File: src/rtl/bcd_calendar_counter_if.sv
// rtl/bcd_calendar_counter_if.sv - control, load and display signals of the BCD calendar counter
interface bcd_calendar_counter_if;
    logic       tick_en;
    logic       mode_12h;
    logic       load;
    logic [7:0] ld_sec;
    logic [7:0] ld_min;
    logic [7:0] ld_hour;
    logic [7:0] ld_day;
    logic [7:0] ld_month;
    logic [7:0] ld_year;
    logic [7:0] sec;
    logic [7:0] min;
    logic [7:0] hour;
    logic [7:0] day;
    logic [7:0] month;
    logic [7:0] year;
    logic       pm;
    logic [4:0] day_bin;
    logic       sec_tick;
    logic       min_tick;
    logic       hour_tick;
    logic       day_tick;
    logic       year_tick;
    logic       load_err;

    modport master (
        output tick_en, mode_12h, load,
        output ld_sec, ld_min, ld_hour, ld_day, ld_month, ld_year,
        input  sec, min, hour, day, month, year, pm, day_bin,
        input  sec_tick, min_tick, hour_tick, day_tick, year_tick, load_err
    );

    modport slave (
        input  tick_en, mode_12h, load,
        input  ld_sec, ld_min, ld_hour, ld_day, ld_month, ld_year,
        output sec, min, hour, day, month, year, pm, day_bin,
        output sec_tick, min_tick, hour_tick, day_tick, year_tick, load_err
    );
endinterface

File: src/rtl/bcd_calendar_counter.sv
// rtl/bcd_calendar_counter.sv - BCD time-of-day and calendar counter with prescaler, load and 12h display
module bcd_calendar_counter #(
    parameter int unsigned PRESCALE   = 1,
    parameter logic [7:0]  RESET_YEAR = 8'h00,
    parameter bit          LEAP_EN    = 1'b1
) (
    input  logic                   clock,
    input  logic                   reset,
    bcd_calendar_counter_if.slave  bus
);
    localparam int unsigned    PW            = (PRESCALE > 1) ? $clog2(PRESCALE) : 1;
    localparam logic [PW-1:0]  PRESCALE_LAST = PW'(PRESCALE - 1);

    function automatic logic [7:0] bcd_inc(input logic [7:0] v);
        if (v[3:0] == 4'd9) return {v[7:4] + 4'd1, 4'd0};
        return {v[7:4], v[3:0] + 4'd1};
    endfunction

    // year%4==0 straight from the digits: 10*t+u is a multiple of 4 iff (2t+u)%4==0
    function automatic logic leap_year(input logic [7:0] y);
        if (!LEAP_EN) return 1'b0;
        if (y[4]) return (y[3:0] == 4'd2) || (y[3:0] == 4'd6);
        return (y[3:0] == 4'd0) || (y[3:0] == 4'd4) || (y[3:0] == 4'd8);
    endfunction

    function automatic logic [7:0] month_len(input logic [7:0] m, input logic [7:0] y);
        case (m)
            8'h02:                      return leap_year(y) ? 8'h29 : 8'h28;
            8'h04, 8'h06, 8'h09, 8'h11: return 8'h30;
            default:                    return 8'h31;
        endcase
    endfunction

    function automatic logic bcd_ok(input logic [7:0] v);
        return (v[7:4] <= 4'd9) && (v[3:0] <= 4'd9);
    endfunction

    function automatic logic [4:0] bcd_to_bin(input logic [7:0] v);
        return 5'(v[7:4]) * 5'd10 + 5'(v[3:0]);
    endfunction

    logic [7:0]    sec_q, sec_d, min_q, min_d, hour_q, hour_d;
    logic [7:0]    day_q, day_d, month_q, month_d, year_q, year_d;
    logic [4:0]    day_bin_q, day_bin_d;
    logic [PW-1:0] presc_q, presc_d;
    logic          adv_q, adv_d;
    logic          sec_tick_q, sec_tick_d, min_tick_q, min_tick_d;
    logic          hour_tick_q, hour_tick_d, day_tick_q, day_tick_d;
    logic          year_tick_q, year_tick_d, load_err_q, load_err_d;
    logic          ld_ok;
    logic [7:0]    hour_disp;

    always_comb begin
        ld_ok = bcd_ok(bus.ld_sec) && bcd_ok(bus.ld_min) && bcd_ok(bus.ld_hour) &&
                bcd_ok(bus.ld_day) && bcd_ok(bus.ld_month) && bcd_ok(bus.ld_year) &&
                (bus.ld_sec <= 8'h59) && (bus.ld_min <= 8'h59) && (bus.ld_hour <= 8'h23) &&
                (bus.ld_month >= 8'h01) && (bus.ld_month <= 8'h12) && (bus.ld_day >= 8'h01) &&
                (bus.ld_day <= month_len(bus.ld_month, bus.ld_year));
    end

    // adv_q holds the second advance earned by the last prescaler wrap
    always_comb begin
        sec_d       = sec_q;
        min_d       = min_q;
        hour_d      = hour_q;
        day_d       = day_q;
        month_d     = month_q;
        year_d      = year_q;
        presc_d     = presc_q;
        adv_d       = adv_q;
        sec_tick_d  = 1'b0;
        min_tick_d  = 1'b0;
        hour_tick_d = 1'b0;
        day_tick_d  = 1'b0;
        year_tick_d = 1'b0;
        load_err_d  = 1'b0;
        if (bus.load) begin
            if (ld_ok) begin
                sec_d   = bus.ld_sec;
                min_d   = bus.ld_min;
                hour_d  = bus.ld_hour;
                day_d   = bus.ld_day;
                month_d = bus.ld_month;
                year_d  = bus.ld_year;
                presc_d = '0;
                adv_d   = 1'b0;
            end else begin
                load_err_d = 1'b1;
            end
        end else begin
            if (adv_q) begin
                adv_d      = 1'b0;
                sec_tick_d = 1'b1;
                if (sec_q == 8'h59) begin
                    sec_d      = 8'h00;
                    min_tick_d = 1'b1;
                    if (min_q == 8'h59) begin
                        min_d       = 8'h00;
                        hour_tick_d = 1'b1;
                        if (hour_q == 8'h23) begin
                            hour_d     = 8'h00;
                            day_tick_d = 1'b1;
                            if (day_q == month_len(month_q, year_q)) begin
                                day_d = 8'h01;
                                if (month_q == 8'h12) begin
                                    month_d     = 8'h01;
                                    year_tick_d = 1'b1;
                                    year_d      = (year_q == 8'h99) ? 8'h00 : bcd_inc(year_q);
                                end else begin
                                    month_d = bcd_inc(month_q);
                                end
                            end else begin
                                day_d = bcd_inc(day_q);
                            end
                        end else begin
                            hour_d = bcd_inc(hour_q);
                        end
                    end else begin
                        min_d = bcd_inc(min_q);
                    end
                end else begin
                    sec_d = bcd_inc(sec_q);
                end
            end
            if (bus.tick_en) begin
                if (presc_q == PRESCALE_LAST) begin
                    presc_d = '0;
                    adv_d   = 1'b1;
                end else begin
                    presc_d = presc_q + PW'(1);
                end
            end
        end
        day_bin_d = bcd_to_bin(day_d);
    end

    always_ff @(posedge clock) begin
        if (reset) begin
            sec_q       <= 8'h00;
            min_q       <= 8'h00;
            hour_q      <= 8'h00;
            day_q       <= 8'h01;
            month_q     <= 8'h01;
            year_q      <= RESET_YEAR;
            day_bin_q   <= 5'd1;
            presc_q     <= '0;
            adv_q       <= 1'b0;
            sec_tick_q  <= 1'b0;
            min_tick_q  <= 1'b0;
            hour_tick_q <= 1'b0;
            day_tick_q  <= 1'b0;
            year_tick_q <= 1'b0;
            load_err_q  <= 1'b0;
        end else begin
            sec_q       <= sec_d;
            min_q       <= min_d;
            hour_q      <= hour_d;
            day_q       <= day_d;
            month_q     <= month_d;
            year_q      <= year_d;
            day_bin_q   <= day_bin_d;
            presc_q     <= presc_d;
            adv_q       <= adv_d;
            sec_tick_q  <= sec_tick_d;
            min_tick_q  <= min_tick_d;
            hour_tick_q <= hour_tick_d;
            day_tick_q  <= day_tick_d;
            year_tick_q <= year_tick_d;
            load_err_q  <= load_err_d;
        end
    end

    // 12h view: 13-19 drop ten and two, 20-21 become 08-09, 22-23 become 10-11
    always_comb begin
        if (!bus.mode_12h)             hour_disp = hour_q;
        else if (hour_q == 8'h00)      hour_disp = 8'h12;
        else if (hour_q <= 8'h12)      hour_disp = hour_q;
        else if (hour_q[7:4] == 4'd1)  hour_disp = {4'd0, hour_q[3:0] - 4'd2};
        else if (hour_q[3:0] < 4'd2)   hour_disp = {4'd0, hour_q[3:0] + 4'd8};
        else                           hour_disp = {4'd1, hour_q[3:0] - 4'd2};
    end

    assign bus.sec       = sec_q;
    assign bus.min       = min_q;
    assign bus.hour      = hour_disp;
    assign bus.day       = day_q;
    assign bus.month     = month_q;
    assign bus.year      = year_q;
    assign bus.pm        = (hour_q >= 8'h12);
    assign bus.day_bin   = day_bin_q;
    assign bus.sec_tick  = sec_tick_q;
    assign bus.min_tick  = min_tick_q;
    assign bus.hour_tick = hour_tick_q;
    assign bus.day_tick  = day_tick_q;
    assign bus.year_tick = year_tick_q;
    assign bus.load_err  = load_err_q;
endmodule

File: src/flat_wrapper.sv
// flat-port wrapper written by rule: the top's interface ports become plain ports
module bcd_calendar_counter_flat 
#(
    parameter int unsigned PRESCALE   = 1,
    parameter logic [7:0]  RESET_YEAR = 8'h00,
    parameter bit          LEAP_EN    = 1'b1
)
  (clock, reset, bus_tick_en, bus_mode_12h, bus_load, bus_ld_sec, bus_ld_min, bus_ld_hour, bus_ld_day, bus_ld_month, bus_ld_year, bus_sec, bus_min, bus_hour, bus_day, bus_month, bus_year, bus_pm, bus_day_bin, bus_sec_tick, bus_min_tick, bus_hour_tick, bus_day_tick, bus_year_tick, bus_load_err);
  bcd_calendar_counter_if bus_i ();
  input  logic clock;
  input  logic reset;
  input wire logic [$bits(bus_i.tick_en)-1:0] bus_tick_en;
  input wire logic [$bits(bus_i.mode_12h)-1:0] bus_mode_12h;
  input wire logic [$bits(bus_i.load)-1:0] bus_load;
  input wire logic [$bits(bus_i.ld_sec)-1:0] bus_ld_sec;
  input wire logic [$bits(bus_i.ld_min)-1:0] bus_ld_min;
  input wire logic [$bits(bus_i.ld_hour)-1:0] bus_ld_hour;
  input wire logic [$bits(bus_i.ld_day)-1:0] bus_ld_day;
  input wire logic [$bits(bus_i.ld_month)-1:0] bus_ld_month;
  input wire logic [$bits(bus_i.ld_year)-1:0] bus_ld_year;
  output wire logic [$bits(bus_i.sec)-1:0] bus_sec;
  output wire logic [$bits(bus_i.min)-1:0] bus_min;
  output wire logic [$bits(bus_i.hour)-1:0] bus_hour;
  output wire logic [$bits(bus_i.day)-1:0] bus_day;
  output wire logic [$bits(bus_i.month)-1:0] bus_month;
  output wire logic [$bits(bus_i.year)-1:0] bus_year;
  output wire logic [$bits(bus_i.pm)-1:0] bus_pm;
  output wire logic [$bits(bus_i.day_bin)-1:0] bus_day_bin;
  output wire logic [$bits(bus_i.sec_tick)-1:0] bus_sec_tick;
  output wire logic [$bits(bus_i.min_tick)-1:0] bus_min_tick;
  output wire logic [$bits(bus_i.hour_tick)-1:0] bus_hour_tick;
  output wire logic [$bits(bus_i.day_tick)-1:0] bus_day_tick;
  output wire logic [$bits(bus_i.year_tick)-1:0] bus_year_tick;
  output wire logic [$bits(bus_i.load_err)-1:0] bus_load_err;
  assign bus_i.tick_en = bus_tick_en;
  assign bus_i.mode_12h = bus_mode_12h;
  assign bus_i.load = bus_load;
  assign bus_i.ld_sec = bus_ld_sec;
  assign bus_i.ld_min = bus_ld_min;
  assign bus_i.ld_hour = bus_ld_hour;
  assign bus_i.ld_day = bus_ld_day;
  assign bus_i.ld_month = bus_ld_month;
  assign bus_i.ld_year = bus_ld_year;
  assign bus_sec = bus_i.sec;
  assign bus_min = bus_i.min;
  assign bus_hour = bus_i.hour;
  assign bus_day = bus_i.day;
  assign bus_month = bus_i.month;
  assign bus_year = bus_i.year;
  assign bus_pm = bus_i.pm;
  assign bus_day_bin = bus_i.day_bin;
  assign bus_sec_tick = bus_i.sec_tick;
  assign bus_min_tick = bus_i.min_tick;
  assign bus_hour_tick = bus_i.hour_tick;
  assign bus_day_tick = bus_i.day_tick;
  assign bus_year_tick = bus_i.year_tick;
  assign bus_load_err = bus_i.load_err;
  bcd_calendar_counter #(.PRESCALE(PRESCALE), .RESET_YEAR(RESET_YEAR), .LEAP_EN(LEAP_EN)) u_core (.clock(clock), .reset(reset), .bus(bus_i));
endmodule
File: config.mk
export PLATFORM = ihp-sg13g2
export DESIGN_NAME = bcd_calendar_counter_flat
export DESIGN_NICKNAME = d
export VERILOG_FILES = /design/src/rtl/bcd_calendar_counter_if.sv /design/src/rtl/bcd_calendar_counter.sv /design/src/flat_wrapper.sv
export SDC_FILE = /design/constraint.sdc
export NUM_CORES = 1
export LEC_CHECK = 0
export CORE_MARGIN = 20
export CORE_UTILIZATION = 42
export CTS_CLUSTER_SIZE = 5
export DETAILED_ROUTE_END_ITERATION = 10
export DONT_BUFFER_PORTS = 1
export GPL_TIMING_DRIVEN = 0
export HOLD_SLACK_MARGIN = 0.06
export PLACE_DENSITY = 0.63
export SYNTH_ARGS = -nofsm -noshare
export SYNTH_HDL_FRONTEND = slang
export SYNTH_SLANG_ARGS = --single-unit
export TNS_END_PERCENT = 100
File: constraint.sdc
create_clock -name clock -period 2.5 [get_ports clock]
set_input_delay 0.75 -clock clock [delete_from_list [all_inputs] [get_ports clock]]
set_output_delay 0.75 -clock clock [all_outputs]
set_load 0.05 [all_outputs]
-- Yosys cells after proc, flatten, opt, wreduce, memory -nomap -nowiden
Index checks and enable logic that the tools add are counted.
- register bits after elaboration: 61
- bits in latches: 0
- bits in writable memories: 0
- ROM bits: 0
- bits of input ports: 53
- output and inout port bits: 60
- word-level logic and storage cells: 291
- memories: 0
- add/subtract/negate cells: 16
- multipliers: 1
- divide/modulo/power cells: 0
- $lt $le $gt $ge: 22
- eq/ne operators: 32
- shifts and indexed selects: 0
- muxes and demuxes: 136
- bitwise gates (word level): 6
- reductions and logical operators: 58
- operators by type and width (kind ; count):
    $mux 8 ; 60
    $mux 1 ; 73
    $add 4x1->4 const B ; 12
    $le 4x4->1 const B ; 12
    $eq 4x4->1 const B ; 8
    $eq 8x3->1 const B ; 4
    $pmux 8 s2 ; 2
    $eq 8x5->1 const B ; 3
    $logic_and 1x1->1 ; 18
    $eq 4x3->1 const B ; 4
    $eq 8x2->1 const B ; 2
    $eq 8x4->1 const B ; 2
    $eq 8x7->1 const B ; 2
    $ge 8x1->1 const B ; 2
    $le 8x5->1 const B ; 2
    $le 8x7->1 const B ; 2
    $reduce_bool 3->1 ; 5
    $reduce_and 7->1 ; 2
    $reduce_bool 2->1 ; 7
    $reduce_or 4->1 ; 3
    $eq 4x2->1 const B ; 2
    $eq 8x6->1 const B ; 1
    $eq 8x8->1 ; 1
    $eq 8x8->1 const B ; 1
    26 further kinds ; 41

-- Depth between registers and ports, before layout
Gate-level depths: netlist (run 1).
- word-level depth: 37
- gate-level depth with buffers: 15
- depth with buffers taken out: 11

-- Worst setup path after synthesis (run 1)
No wires, ideal clock.
- path kind: input port to flip-flop
- from: input port bus_ld_month[3]
- to: register u_core.day_bin_q[4] (netlist: u_core.bus.day_bin[4])
- library setup time: 0.122 ns
- arrival time: 2.418 ns
- data required time: 2.378 ns
- path slack: -0.040 ns
- stages: 14
- path buffers: 3
- path through: buf_4 nor4_2 and4_1 o21ai_1 a21o_1 a21o_1 and3_1 buf_2 a221oi_1 buf_4 nand2b_1 o21ai_1 a221oi_1 mux2_1
- cells in the longest elaborated chain, start to end: 15
- elaborated cells between the ends (all ways): 25
- classes of those cells: add/sub: 1; mul: 1; order compare: 4; eq/ne: 5; mux: 3; reduce/logical: 11
- RTL lines (element ; RTL line ; text):
    from (decl) ; flat_wrapper.sv:19 ; input wire logic [$bits(bus_i.ld_month)-1:0] bus_ld_month;
    branches (longest 10 deep; another with $le 8x8->1) ; -- ;
    $logic_and 1x1->1 * ; bcd_calendar_counter.sv:57 ; (bus.ld_month >= 8'h01) && (bus.ld_month <= 8'h12) && (bus.ld_day >= 8'h01) &&
    $mux 8 * ; bcd_calendar_counter.sv:78 ; if (ld_ok) begin
    $mux 8 * ; bcd_calendar_counter.sv:77 ; if (bus.load) begin
    $mul 4x3->4 ; bcd_calendar_counter.sv:39 ; return 5'(v[7:4]) * 5'd10 + 5'(v[3:0]);
    $add 5x4->5 * ; bcd_calendar_counter.sv:39 ;
    to (signal assigned) ; bcd_calendar_counter.sv:161 ; day_bin_q <= day_bin_d;
    to (decl) ; bcd_calendar_counter.sv:44 ; logic [4:0] day_bin_q, day_bin_d;
Mark *: on every way between the ends.
A chain may end at the register's enable or synchronous reset.

-- Worst setup path in the final report (run 1)
- from: input port bus_ld_month[1]
- to: register u_core.day_bin_q[4] (netlist: u_core.bus.day_bin[4])
The elaborated chain is that of the path after synthesis.

==> results of run 1 <==
## metal layers
layer,vias up,global-route usage [%],wire length (microns)
Metal3,255,16.4,11700
Metal1,2622,-,-
Metal2,2493,24.5,12500
Metal4,6,0.188,1240
Metal5,-,0,58
## worst max-delay path, stage by stage
cell      delay (ns)
buf_8           0.07
o21ai_1         0.12
nand4_1         0.17
nor4_2          0.17
and3_2          0.19
and2_1          0.11
buf_8           0.08
a21oi_2         0.05
a221oi_1        0.21
buf_1           0.12
buf_1           0.07
buf_1           0.06
nand2b_2        0.09
a221oi_1        0.07
a221oi_1        0.19
mux2_1          0.20
## cell families (layout without fill, tap and decap cells)
kind of cell / count (synthesis) / in the layout
and+or+nand+nor: 323 / 323
AOI/OAI and AO/OA: 175 / 175
buffers and inverters: 93 / 179
DFF: 59 / 59
xor gates and xnor gates: 13 / 13
muxes: 12 / 12
other: 1 / 59
## what timing repair did
item                       in CTS  in global routing
gates resized for setup        15                 19
setup endpoints to repair       5                 14
setup buffers                  19                 17
gates cloned                    0                  0
pin swaps                      10                 12
## synth_stat cells
library cell  number
xnor2_1            7
a22oi_1           24
nand2_1           72
nand3b_1           2
nor4_2             4
nor2_1            73
buf_8              1
or3_1              4
nand4_1           15
buf_4             10
and3_2             1
nor4_1            10
or2_1             10
a221oi_1          17
or2_2              1
buf_1             38
o21ai_1           76
and3_1             8
mux2_1            12
dfrbpq_1          59
inv_1             34
tiehi              1
nand2b_2           1
nor2_2             3
nor3_1            29
a21o_1            12
nand2b_1          32
nand3_1           16
xor2_1             6
and2_1            15
and4_1             6
or4_1              1
a21oi_1           46
nor3_2             1
nor2b_1           19
buf_2             10
## cell type report
cell class	count	share of cell area, %
inverter	34	1.76
clock inverter	5	0.259
sequential	59	27.7
clock buffer	17	7.13
multi-input combinational	523	48.8
buffer	57	5.23
timing repair buffer	66	5.04
tie	59	4.08
## path summary, 6_finish.rpt
check        slack [ns]                                to
max reg2reg        0.04  u_core.bus.day_bin[4]$_SDFF_PP0_
min reg2reg        0.36         u_core.adv_q$_SDFFE_PP0P_
max               -0.06  u_core.bus.day_bin[4]$_SDFF_PP0_
min                0.36         u_core.adv_q$_SDFFE_PP0P_
## per-stage QoR
step                      area [sq um]  setup TNS, ns  utilization (%)  power, mW
after floorplan                   9100              0                -       1.38
after global placement            9100          -1.49             45.5       1.41
after detailed placement          9320          -4.02             46.6       1.42
after CTS                        10300              0             51.5       2.77
after global routing             10500         -0.123             52.5       2.83
final                            10500        -0.0552             52.5       2.76
## registers in the layout, indices dropped and copies added (netlist names)
register,count
u_core.bus.hour_tick,1
u_core.bus.min,8
u_core.bus.day_bin,5
u_core.bus.day_tick,1
u_core.hour_q,8
u_core.adv_q,1
u_core.bus.sec_tick,1
u_core.bus.year,8
u_core.bus.year_tick,1
u_core.bus.day,7
u_core.bus.load_err,1
u_core.bus.min_tick,1
u_core.bus.sec,8
u_core.bus.month,8
## power groups by stage
stage | clock network (mW) | registers [mW] | logic, mW
finish | 1.34 | 1.29 | 0.130
global route | 1.40 | 1.29 | 0.144
CTS | 1.36 | 1.29 | 0.126
detailed placement | 0 | 1.30 | 0.123
global placement | 0 | 1.30 | 0.109
floorplan | 0 | 1.30 | 0.0785
## placed cells by master, fill, tap and decap left out, types with 16 or more instances in the layout
cell      Yosys  routed
inv_1        34      39
nand2_1      72      70
nand3_1      16      16
buf_1        38      95
o21ai_1      76      76
buf_16        0      16
a221oi_1     17      17
nor2_1       73      71
nand2b_1     32      31
tiehi         1      59
dfrbpq_1     59      48
a22oi_1      24      24
a21oi_1      46      44
nor3_1       29      28
nor2b_1      19      18
==> results.sh, run 1 <==
export IMPL_dr_total_vias=5376
export IMPL_post_route_period_util_pct=102
export IMPL_timing_final_ws_setup_ns=-0.0552
export IMPL_arrival_ns=2.73
export IMPL_muxShareOfSynthArea_pct=2.51
export IMPL_grt_overflow_total=0
export IMPL_grt_pass1_wl_microns=37200
export IMPL_worst_pin_slew_ns=0.548
export IMPL_cts_buffer_depth=2
export IMPL_synth_compound_area_share_pct=20.4
export IMPL_r2r_start="u_core.bus.month[4]$_SDFFE_PP0P_"
export IMPL_status="complete, but fails checks"
export IMPL_regArea_sq_um=2910
export IMPL_start_util_pct=43.3
export IMPL_clk_pin_slew_worst_paths_ns=0.03
export IMPL_dpl_hpwl_microns=20100
export IMPL_first_iter_violations=404
export IMPL_cts_tree="done"
export IMPL_max_freq_mhz=391
export IMPL_synth_area_sq_um=8670
export IMPL_power_leakage_nw=636
export IMPL_ys_ff_latch=59
export IMPL_drv_cap=0
export IMPL_rows=37
export IMPL_dieHeight_microns=184
export IMPL_synth_top_area_share_pct=33.4
export IMPL_p_per_area_nw_per_um2=263
export IMPL_antennaDiodeCount=0
export IMPL_multi_input_area_sq_um=5130
export IMPL_slew_headroom_pct=78.1
export IMPL_numCtsBuffers=17
export IMPL_place_congestion=0.549
export IMPL_port_buffers=0
export IMPL_via_per_inst=6.56
export IMPL_ys_seq_area_share_pct=33.4
export IMPL_dp_cells=764
export IMPL_hold_viol=0
export IMPL_htreeDepth=4
export IMPL_drtPass1Iterations=5
export IMPL_fill_cells=1230
export IMPL_synth_comb_area_leader="simple AND/OR/NAND/NOR gates"
export IMPL_die_width_microns=184
export IMPL_n_tap_cell=0
export IMPL_cts_root_buf="buf_8"
export IMPL_path_class="input pin to register"
export IMPL_grt_pass1_vias=5118
export IMPL_seq_power_share_pct=46.7
export IMPL_die_area_sq_um=33700
export IMPL_synthSimpleGateAreaFrac_pct=33.2
export IMPL_slew_violations=0
export IMPL_syn_area_per_cell_sq_um=12.8
export IMPL_pre_cts_ws_ns=-0.455
export IMPL_ys_types=36
export IMPL_skew_ns=0.00534
export IMPL_ys_warn_count=1
export IMPL_r2r_cells=16
export IMPL_intPower_mw=2.28
export IMPL_crit_start="bus_ld_month[1]"
export IMPL_hold_ws_ns=0.362
export IMPL_grt_max_degree=17
export IMPL_worstHoldPathType="register to register"
export IMPL_period_needed_ns=2.56
export IMPL_crit_required_ns=2.67
export IMPL_drc_errors=0
export IMPL_setup_violations=1
export IMPL_antenna_found_initial=0
export IMPL_power_switching_mw=0.479
export IMPL_clkPwrFrac_pct=48.6
export IMPL_wl_microns=25500
export IMPL_routedWlPerCell_microns=31.1
export IMPL_worstPathMaxFanout=7
export IMPL_start_kind="input pin"
export IMPL_violations="fanout limit, setup timing"
export IMPL_syn_inst=676
export IMPL_nNetsFinal=870
export IMPL_drtAntennaViolNets=0
export IMPL_clk_latency_ns=0.30
export IMPL_holdCritStartpoint="u_core.adv_q$_SDFFE_PP0P_"
export IMPL_combPwrFrac_pct=4.7
export IMPL_instances_no_fill=820
export IMPL_synth_top_cells_by_area="dfrbpq_1 33%, o21ai_1 8.0%, nor2_1 6.1%"
export IMPL_clock_sinks=59
export IMPL_drv_fanout=1
export IMPL_peakVddDrop_v=0.0107
export IMPL_switching_share_pct=17.4
export IMPL_pin_count=113
export IMPL_syn_to_final_growth_pct=21.2
export IMPL_worstHoldPathCells=2
export IMPL_core_area_sq_um=20000
export IMPL_layout_drive_gt1_share_pct=10.0
export IMPL_grtUsageTotal_pct=10.0
export IMPL_cts_hold_buffers=0
export IMPL_post_synth_top_area_cell="dfrbpq_1"
export IMPL_cp_end_kind="register"
export IMPL_grt_setup_unrepaired="yes"
export IMPL_synth_xor_area_share_pct=2.18
(Power assumes the default switching activity.)
==> run 2, diff against run 1 <==
CELL_PAD_IN_SITES_DETAIL_PLACEMENT = 1   (was unset)
CELL_PAD_IN_SITES_GLOBAL_PLACEMENT = 2   (was unset)
CORE_UTILIZATION = 35   (was 42)
PLACE_DENSITY = 0.82   (was 0.63)
==> run 2 against run 1 <==
The flow finishes with violations (fanout limit). Global-route usage shrank 0.37 points. Critical path type unchanged. Register-to-register slack gained 0.06 ns. Power grew 0.71%. Critical path depth shrank 1. Worst hold slack lost 0.0098 ns. Worst setup slack gained 0.077 ns. Non-clock buffer count is the same. Wire length grew 11%. Sequential cell count is the same.
==> results.sh, run 2 (synthesis results as in run 1) <==
export IMPL_combPwrFrac_pct=4.8
export IMPL_cp_end_kind="register"
export IMPL_drc_errors=0
export IMPL_r2r_cells=14
export IMPL_power_switching_mw=0.495
export IMPL_dieHeight_microns=197
export IMPL_clkPwrFrac_pct=48.8
export IMPL_clk_latency_ns=0.32
export IMPL_worstHoldPathCells=2
export IMPL_worstPathMaxFanout=8
export IMPL_r2r_start="u_core.bus.min[4]$_SDFFE_PP0P_"
export IMPL_crit_start="bus_ld_month[1]"
export IMPL_utilization_pct=44.5
export IMPL_grt_pass1_vias=5233
export IMPL_pin_count=113
export IMPL_worstHoldPathType="register to register"
export IMPL_routedWlPerCell_microns=34.4
export IMPL_via_per_inst=6.45
export IMPL_slew_headroom_pct=78.4
export IMPL_wl_microns=28200
export IMPL_period_needed_ns=2.48
export IMPL_instances_no_fill=820
export IMPL_stdcell_area_sq_um=10600
export IMPL_layout_drive_gt1_share_pct=12.8
export IMPL_cts_buffer_depth=2
export IMPL_holdPathEnd="u_core.adv_q$_SDFFE_PP0P_"
export IMPL_seq_power_share_pct=46.4
export IMPL_dpl_hpwl_microns=22400
export IMPL_dpl_cell_area_sq_um=9320
export IMPL_slew_violations=0
export IMPL_path_class="input pin to register"
export IMPL_port_buffers=0
export IMPL_fill_cells=1767
export IMPL_grtUsageTotal_pct=9.66
export IMPL_rows=40
export IMPL_crit_required_ns=2.70
export IMPL_dr_total_vias=5287
export IMPL_cts_root_buf="buf_8"
export IMPL_numCtsBuffers=17
export IMPL_switching_share_pct=17.8
export IMPL_start_util_pct=36.5
export IMPL_n_tap_cell=0
export IMPL_holdCritStartpoint="u_core.adv_q$_SDFFE_PP0P_"
export IMPL_tns_ns=0
export IMPL_arrival_ns=2.67
export IMPL_grt_overflow_total=0
export IMPL_syn_to_final_growth_pct=21.9
export IMPL_violations="fanout limit"
export IMPL_start_kind="input pin"
export IMPL_pre_cts_ws_ns=-0.494
export IMPL_drv_fanout=1
export IMPL_timing_final_ws_setup_ns=0.0218
export IMPL_final_cell_mix="89 x buf_1, 76 x o21ai_1, 72 x nor2_1"
export IMPL_core_area_sq_um=23700
export IMPL_drtAntennaViolNets=0
export IMPL_htreeDepth=4
export IMPL_timing_rr_end="u_core.bus.day_bin[4]$_SDFF_PP0_"
export IMPL_max_freq_mhz=404
export IMPL_skew_ns=0.0217
export IMPL_intPower_mw=2.28
export IMPL_drtPass1Iterations=4
export IMPL_die_area_sq_um=39000
export IMPL_hold_ws_ns=0.352
export IMPL_setup_violations=0
export IMPL_antenna_found_initial=0
export IMPL_first_iter_violations=350
export IMPL_nNetsFinal=870
export IMPL_grt_setup_unrepaired="yes"
export IMPL_clk_pin_slew_worst_paths_ns=0.03
export IMPL_worst_pin_slew_ns=0.540
export IMPL_p_per_area_nw_per_um2=263
export IMPL_grt_max_degree=17
export IMPL_die_width_microns=197
export IMPL_cts_tree="done"
export IMPL_final_common_cell="buf_1"
export IMPL_place_congestion=0.529
export IMPL_antennaDiodeCount=0
export IMPL_status="complete, but fails checks"
export IMPL_dp_cells=764
export IMPL_r2r_slack_ns=0.10
export IMPL_drv_cap=0
export IMPL_clock_sinks=59
export IMPL_p_total_mw=2.78
export IMPL_power_leakage_nw=790
export IMPL_grt_pass1_wl_microns=41100
export IMPL_peakVddDrop_v=0.00820
export IMPL_hold_viol=0
export IMPL_post_route_period_util_pct=99.1
-- run 2: cell count changes in the layout (fill, tap and decap cells not counted), moves of 2 or more --
cell,before,now
dfrbpq_2,11,23
and2_2,0,2
and2_1,15,13
buf_1,95,89
buf_4,9,13
buf_2,13,16
dfrbpq_1,48,36
-- run 2: repair_timing --
action	4_1_cts	5_1_grt
endpoints found under the setup margin	11	19
pin swaps	11	16
gates resized for setup	27	34
hold buffers	0	0
setup buffers	17	22
-- run 2: layout make-up --
| type | instances | area (sq um) | area share [%] |
|---|---|---|---|
| buffer | 55 | 548 | 5.18 |
| timing repair buffer | 68 | 550 | 5.20 |
| clock inverter | 5 | 27.2 | 0.258 |
| sequential | 59 | 2930 | 27.7 |
| multi-input combinational | 523 | 5150 | 48.7 |
| clock buffer | 17 | 749 | 7.09 |
| inverter | 34 | 185 | 1.75 |
| tie | 59 | 428 | 4.05 |
-- run 2: worst max path at each step --
| stage | endpoint | cells past startpoint |
|---|---|---|
| after detailed placement | u_core.bus.day_bin[4]$_SDFF_PP0_ | 15 |
| after floorplan | u_core.bus.day_bin[4]$_SDFF_PP0_ | 15 |
| after CTS | u_core.bus.day_bin[4]$_SDFF_PP0_ | 16 |
| after global routing | u_core.bus.day_bin[4]$_SDFF_PP0_ | 15 |
| after global placement | u_core.bus.day_bin[4]$_SDFF_PP0_ | 14 |
| final | u_core.bus.day_bin[4]$_SDFF_PP0_ | 15 |
-- run 2: power groups by stage --
stage               clock (mW)  sequential, mW  combinational (mW)
detailed placement           0            1.30               0.128
global route              1.42            1.29               0.148
finish                    1.36            1.29               0.134
floorplan                    0            1.30              0.0785
global placement             0            1.30               0.112
CTS                       1.37            1.29               0.130
-- run 2: worst max-delay path, cell delays in order --
cell and delay (ns):
buf_4 0.08, o21ai_1 0.15, nand4_1 0.13, nor4_1 0.13
and3_2 0.19, and2_1 0.11, buf_8 0.08, a21oi_2 0.05
a221oi_1 0.19, buf_4 0.15, buf_4 0.11, nand2b_1 0.09
o21ai_1 0.07, a221oi_1 0.18, mux2_1 0.20
-- run 2: routing by layer --
layer   track usage, %  vias to the layer above  routed length, microns
Metal1               -                     2625                       -
Metal5               0                        -                       0
Metal2            23.2                     2526                   14300
Metal4           0.262                        0                     956
Metal3            16.0                      136                   13000
==> run 3, diff against run 2 <==
CORE_UTILIZATION = 36   (was 35)
CTS_BUF_LIST = sg13g2_buf_2 sg13g2_buf_4 sg13g2_buf_8   (was unset)
HOLD_SLACK_MARGIN = unset   (was 0.06)
PLACE_DENSITY = 0.84   (was 0.82)
==> run 3 against run 2 <==
Clock power shrank 40%. Count of clock-buffer cells in the layout unchanged. Clock skew shrank 0.0095 ns. The run ends with fanout limit, setup timing unresolved. Combinational power about the same. Non-clock buffer count increased by 4. Sequential cell count is the same. Largest power group is now registers. Worst setup slack got worse by 0.089 ns.
==> results.sh, run 3 (synthesis results as in run 1) <==
export IMPL_grt_overflow_total=0
export IMPL_path_class="input pin to register"
export IMPL_syn_to_final_growth_pct=18.3
export IMPL_clk_pin_slew_worst_paths_ns=0.03
export IMPL_peakVddDrop_v=0.00398
export IMPL_die_width_microns=195
export IMPL_final_common_cell="buf_1"
export IMPL_tns_ns=-0.0996
export IMPL_via_per_inst=6.55
export IMPL_first_iter_violations=390
export IMPL_antennaDiodeCount=0
export IMPL_drtAntennaViolNets=0
export IMPL_rows=40
export IMPL_numCtsBuffers=17
export IMPL_drv_fanout=1
export IMPL_cts_hold_buffers=0
export IMPL_grt_setup_unrepaired="yes"
export IMPL_slew_headroom_pct=78.3
export IMPL_worstPathMaxFanout=6
export IMPL_crit_start="bus_ld_month[7]"
export IMPL_cp_end_kind="register"
export IMPL_power_leakage_nw=777
export IMPL_violations="fanout limit, setup timing"
export IMPL_port_buffers=0
export IMPL_core_area_sq_um=23400
export IMPL_cts_root_buf="buf_8"
export IMPL_grt_max_degree=17
export IMPL_antenna_found_initial=0
export IMPL_start_kind="input pin"
export IMPL_timing_rr_end="u_core.bus.day_bin[4]$_SDFF_PP0_"
export IMPL_use_metal2_pct=24.6
export IMPL_p_total_mw=2.24
export IMPL_clock_sinks=59
export IMPL_r2r_start="u_core.bus.month[4]$_SDFFE_PP0P_"
export IMPL_p_per_area_nw_per_um2=218
export IMPL_global_route_usage_metal4_pct=0.0580
export IMPL_dr_total_vias=5401
export IMPL_pin_count=113
export IMPL_drc_errors=0
export IMPL_start_util_pct=37.1
export IMPL_endpoint="u_core.bus.day_bin[4]$_SDFF_PP0_"
export IMPL_max_freq_mhz=389
export IMPL_cts_buffer_depth=2
export IMPL_slew_violations=0
export IMPL_status="complete, but fails checks"
export IMPL_dieHeight_microns=195
export IMPL_grt_busiest_layer="Metal2"
export IMPL_clk_latency_ns=0.24
export IMPL_routedWlPerCell_microns=34.8
export IMPL_period_needed_ns=2.57
export IMPL_final_cell_mix="92 x buf_1, 76 x o21ai_1, 71 x nor2_1"
export IMPL_arrival_ns=2.69
export IMPL_wl_microns=28700
export IMPL_drv_cap=0
export IMPL_r2r_slack_ns=0
export IMPL_drtPass1Iterations=4
export IMPL_n_tap_cell=0
export IMPL_metal3_usage_pct=15.9
export IMPL_grt_pass1_vias=5217
export IMPL_nNetsFinal=874
export IMPL_worst_pin_slew_ns=0.543
export IMPL_skew_ns=0.0122
export IMPL_crit_required_ns=2.62
export IMPL_r2r_cells=15
export IMPL_dpl_hpwl_microns=22800
export IMPL_grtUsageTotal_pct=9.89
export IMPL_grt_pass1_wl_microns=41300
export IMPL_hold_viol=0
export IMPL_worstHoldPathType="register to register"
export IMPL_layout_drive_gt1_share_pct=11.7
export IMPL_htreeDepth=4
export IMPL_setup_violations=2
export IMPL_timing_final_ws_setup_ns=-0.0675
export IMPL_post_route_period_util_pct=103
export IMPL_die_area_sq_um=38100
export IMPL_place_congestion=0.542
export IMPL_cts_tree="done"
[run 3: worst max-delay path, stage by stage]
cell and delay [ns]:
nor3_2 0.10, buf_8 0.10, nand4_1 0.13, nor4_2 0.14, and3_2 0.18, and2_1 0.12, buf_8 0.08, a21oi_2 0.05
a221oi_1 0.23, buf_4 0.18, buf_16 0.08, nand2b_1 0.08, o21ai_1 0.09, a221oi_1 0.19, mux2_1 0.20
[run 3: area by class of cell]
type,count,area (sq um)
plain buffers,57,575
clock buffers,17,401
clock inverters,5,27.2
inverters,34,185
multi-input cells,523,5130
flip-flops and latches,59,2920
repair buffers,70,590
tie cells,59,428
fillers,1777,13100
[run 3: per-layer routing]
metal | share of wire (%) | wire length [microns]
Metal5 | 0.038 | 11
Metal4 | 3.4 | 966
Metal3 | 45 | 12800
Metal2 | 52 | 14900
[run 3: stage by stage]
stage | instance area [sq um] | hold slack [ns] | worst slack, ns | instances | util (%)
3_3_place_gp | 9100 | 0.331 | -0.303 | 734 | 39.0
4_1_cts | 9910 | 0.357 | -0.0677 | 799 | 42.4
5_1_grt | 10300 | 0.391 | -0.157 | 824 | 43.9
2_1_floorplan | 9100 | 0.302 | 0.00375 | 734 | -
6_report | 10300 | 0.350 | -0.0675 | 824 | 43.9
3_5_place_dp | 9320 | 0.345 | -0.554 | 764 | 39.9
[run 3: worst min-delay path by stage]
stage	from	to	cells after the start
finish	u_core.adv_q$_SDFFE_PP0P_	u_core.adv_q$_SDFFE_PP0P_	2
global route	u_core.adv_q$_SDFFE_PP0P_	u_core.adv_q$_SDFFE_PP0P_	2
CTS	u_core.adv_q$_SDFFE_PP0P_	u_core.adv_q$_SDFFE_PP0P_	2
detailed placement	u_core.adv_q$_SDFFE_PP0P_	u_core.adv_q$_SDFFE_PP0P_	2
global placement	u_core.adv_q$_SDFFE_PP0P_	u_core.adv_q$_SDFFE_PP0P_	2
floorplan	u_core.adv_q$_SDFFE_PP0P_	u_core.bus.sec_tick$_SDFF_PP0_	2
[run 3: repair_timing]
action	CTS	global route
setup buffers	15	25
cloned	0	0
resized for setup	16	33
pin swaps	13	18
endpoints found under the hold margin	0	0
endpoints found under the setup margin	15	21
[run 3: power by group]
part | switching (mW) | internal, mW
logic | 0.0959 | 0.0392
registers | 0.00867 | 1.28
clock network | 0.313 | 0.500
total | 0.417 | 1.82
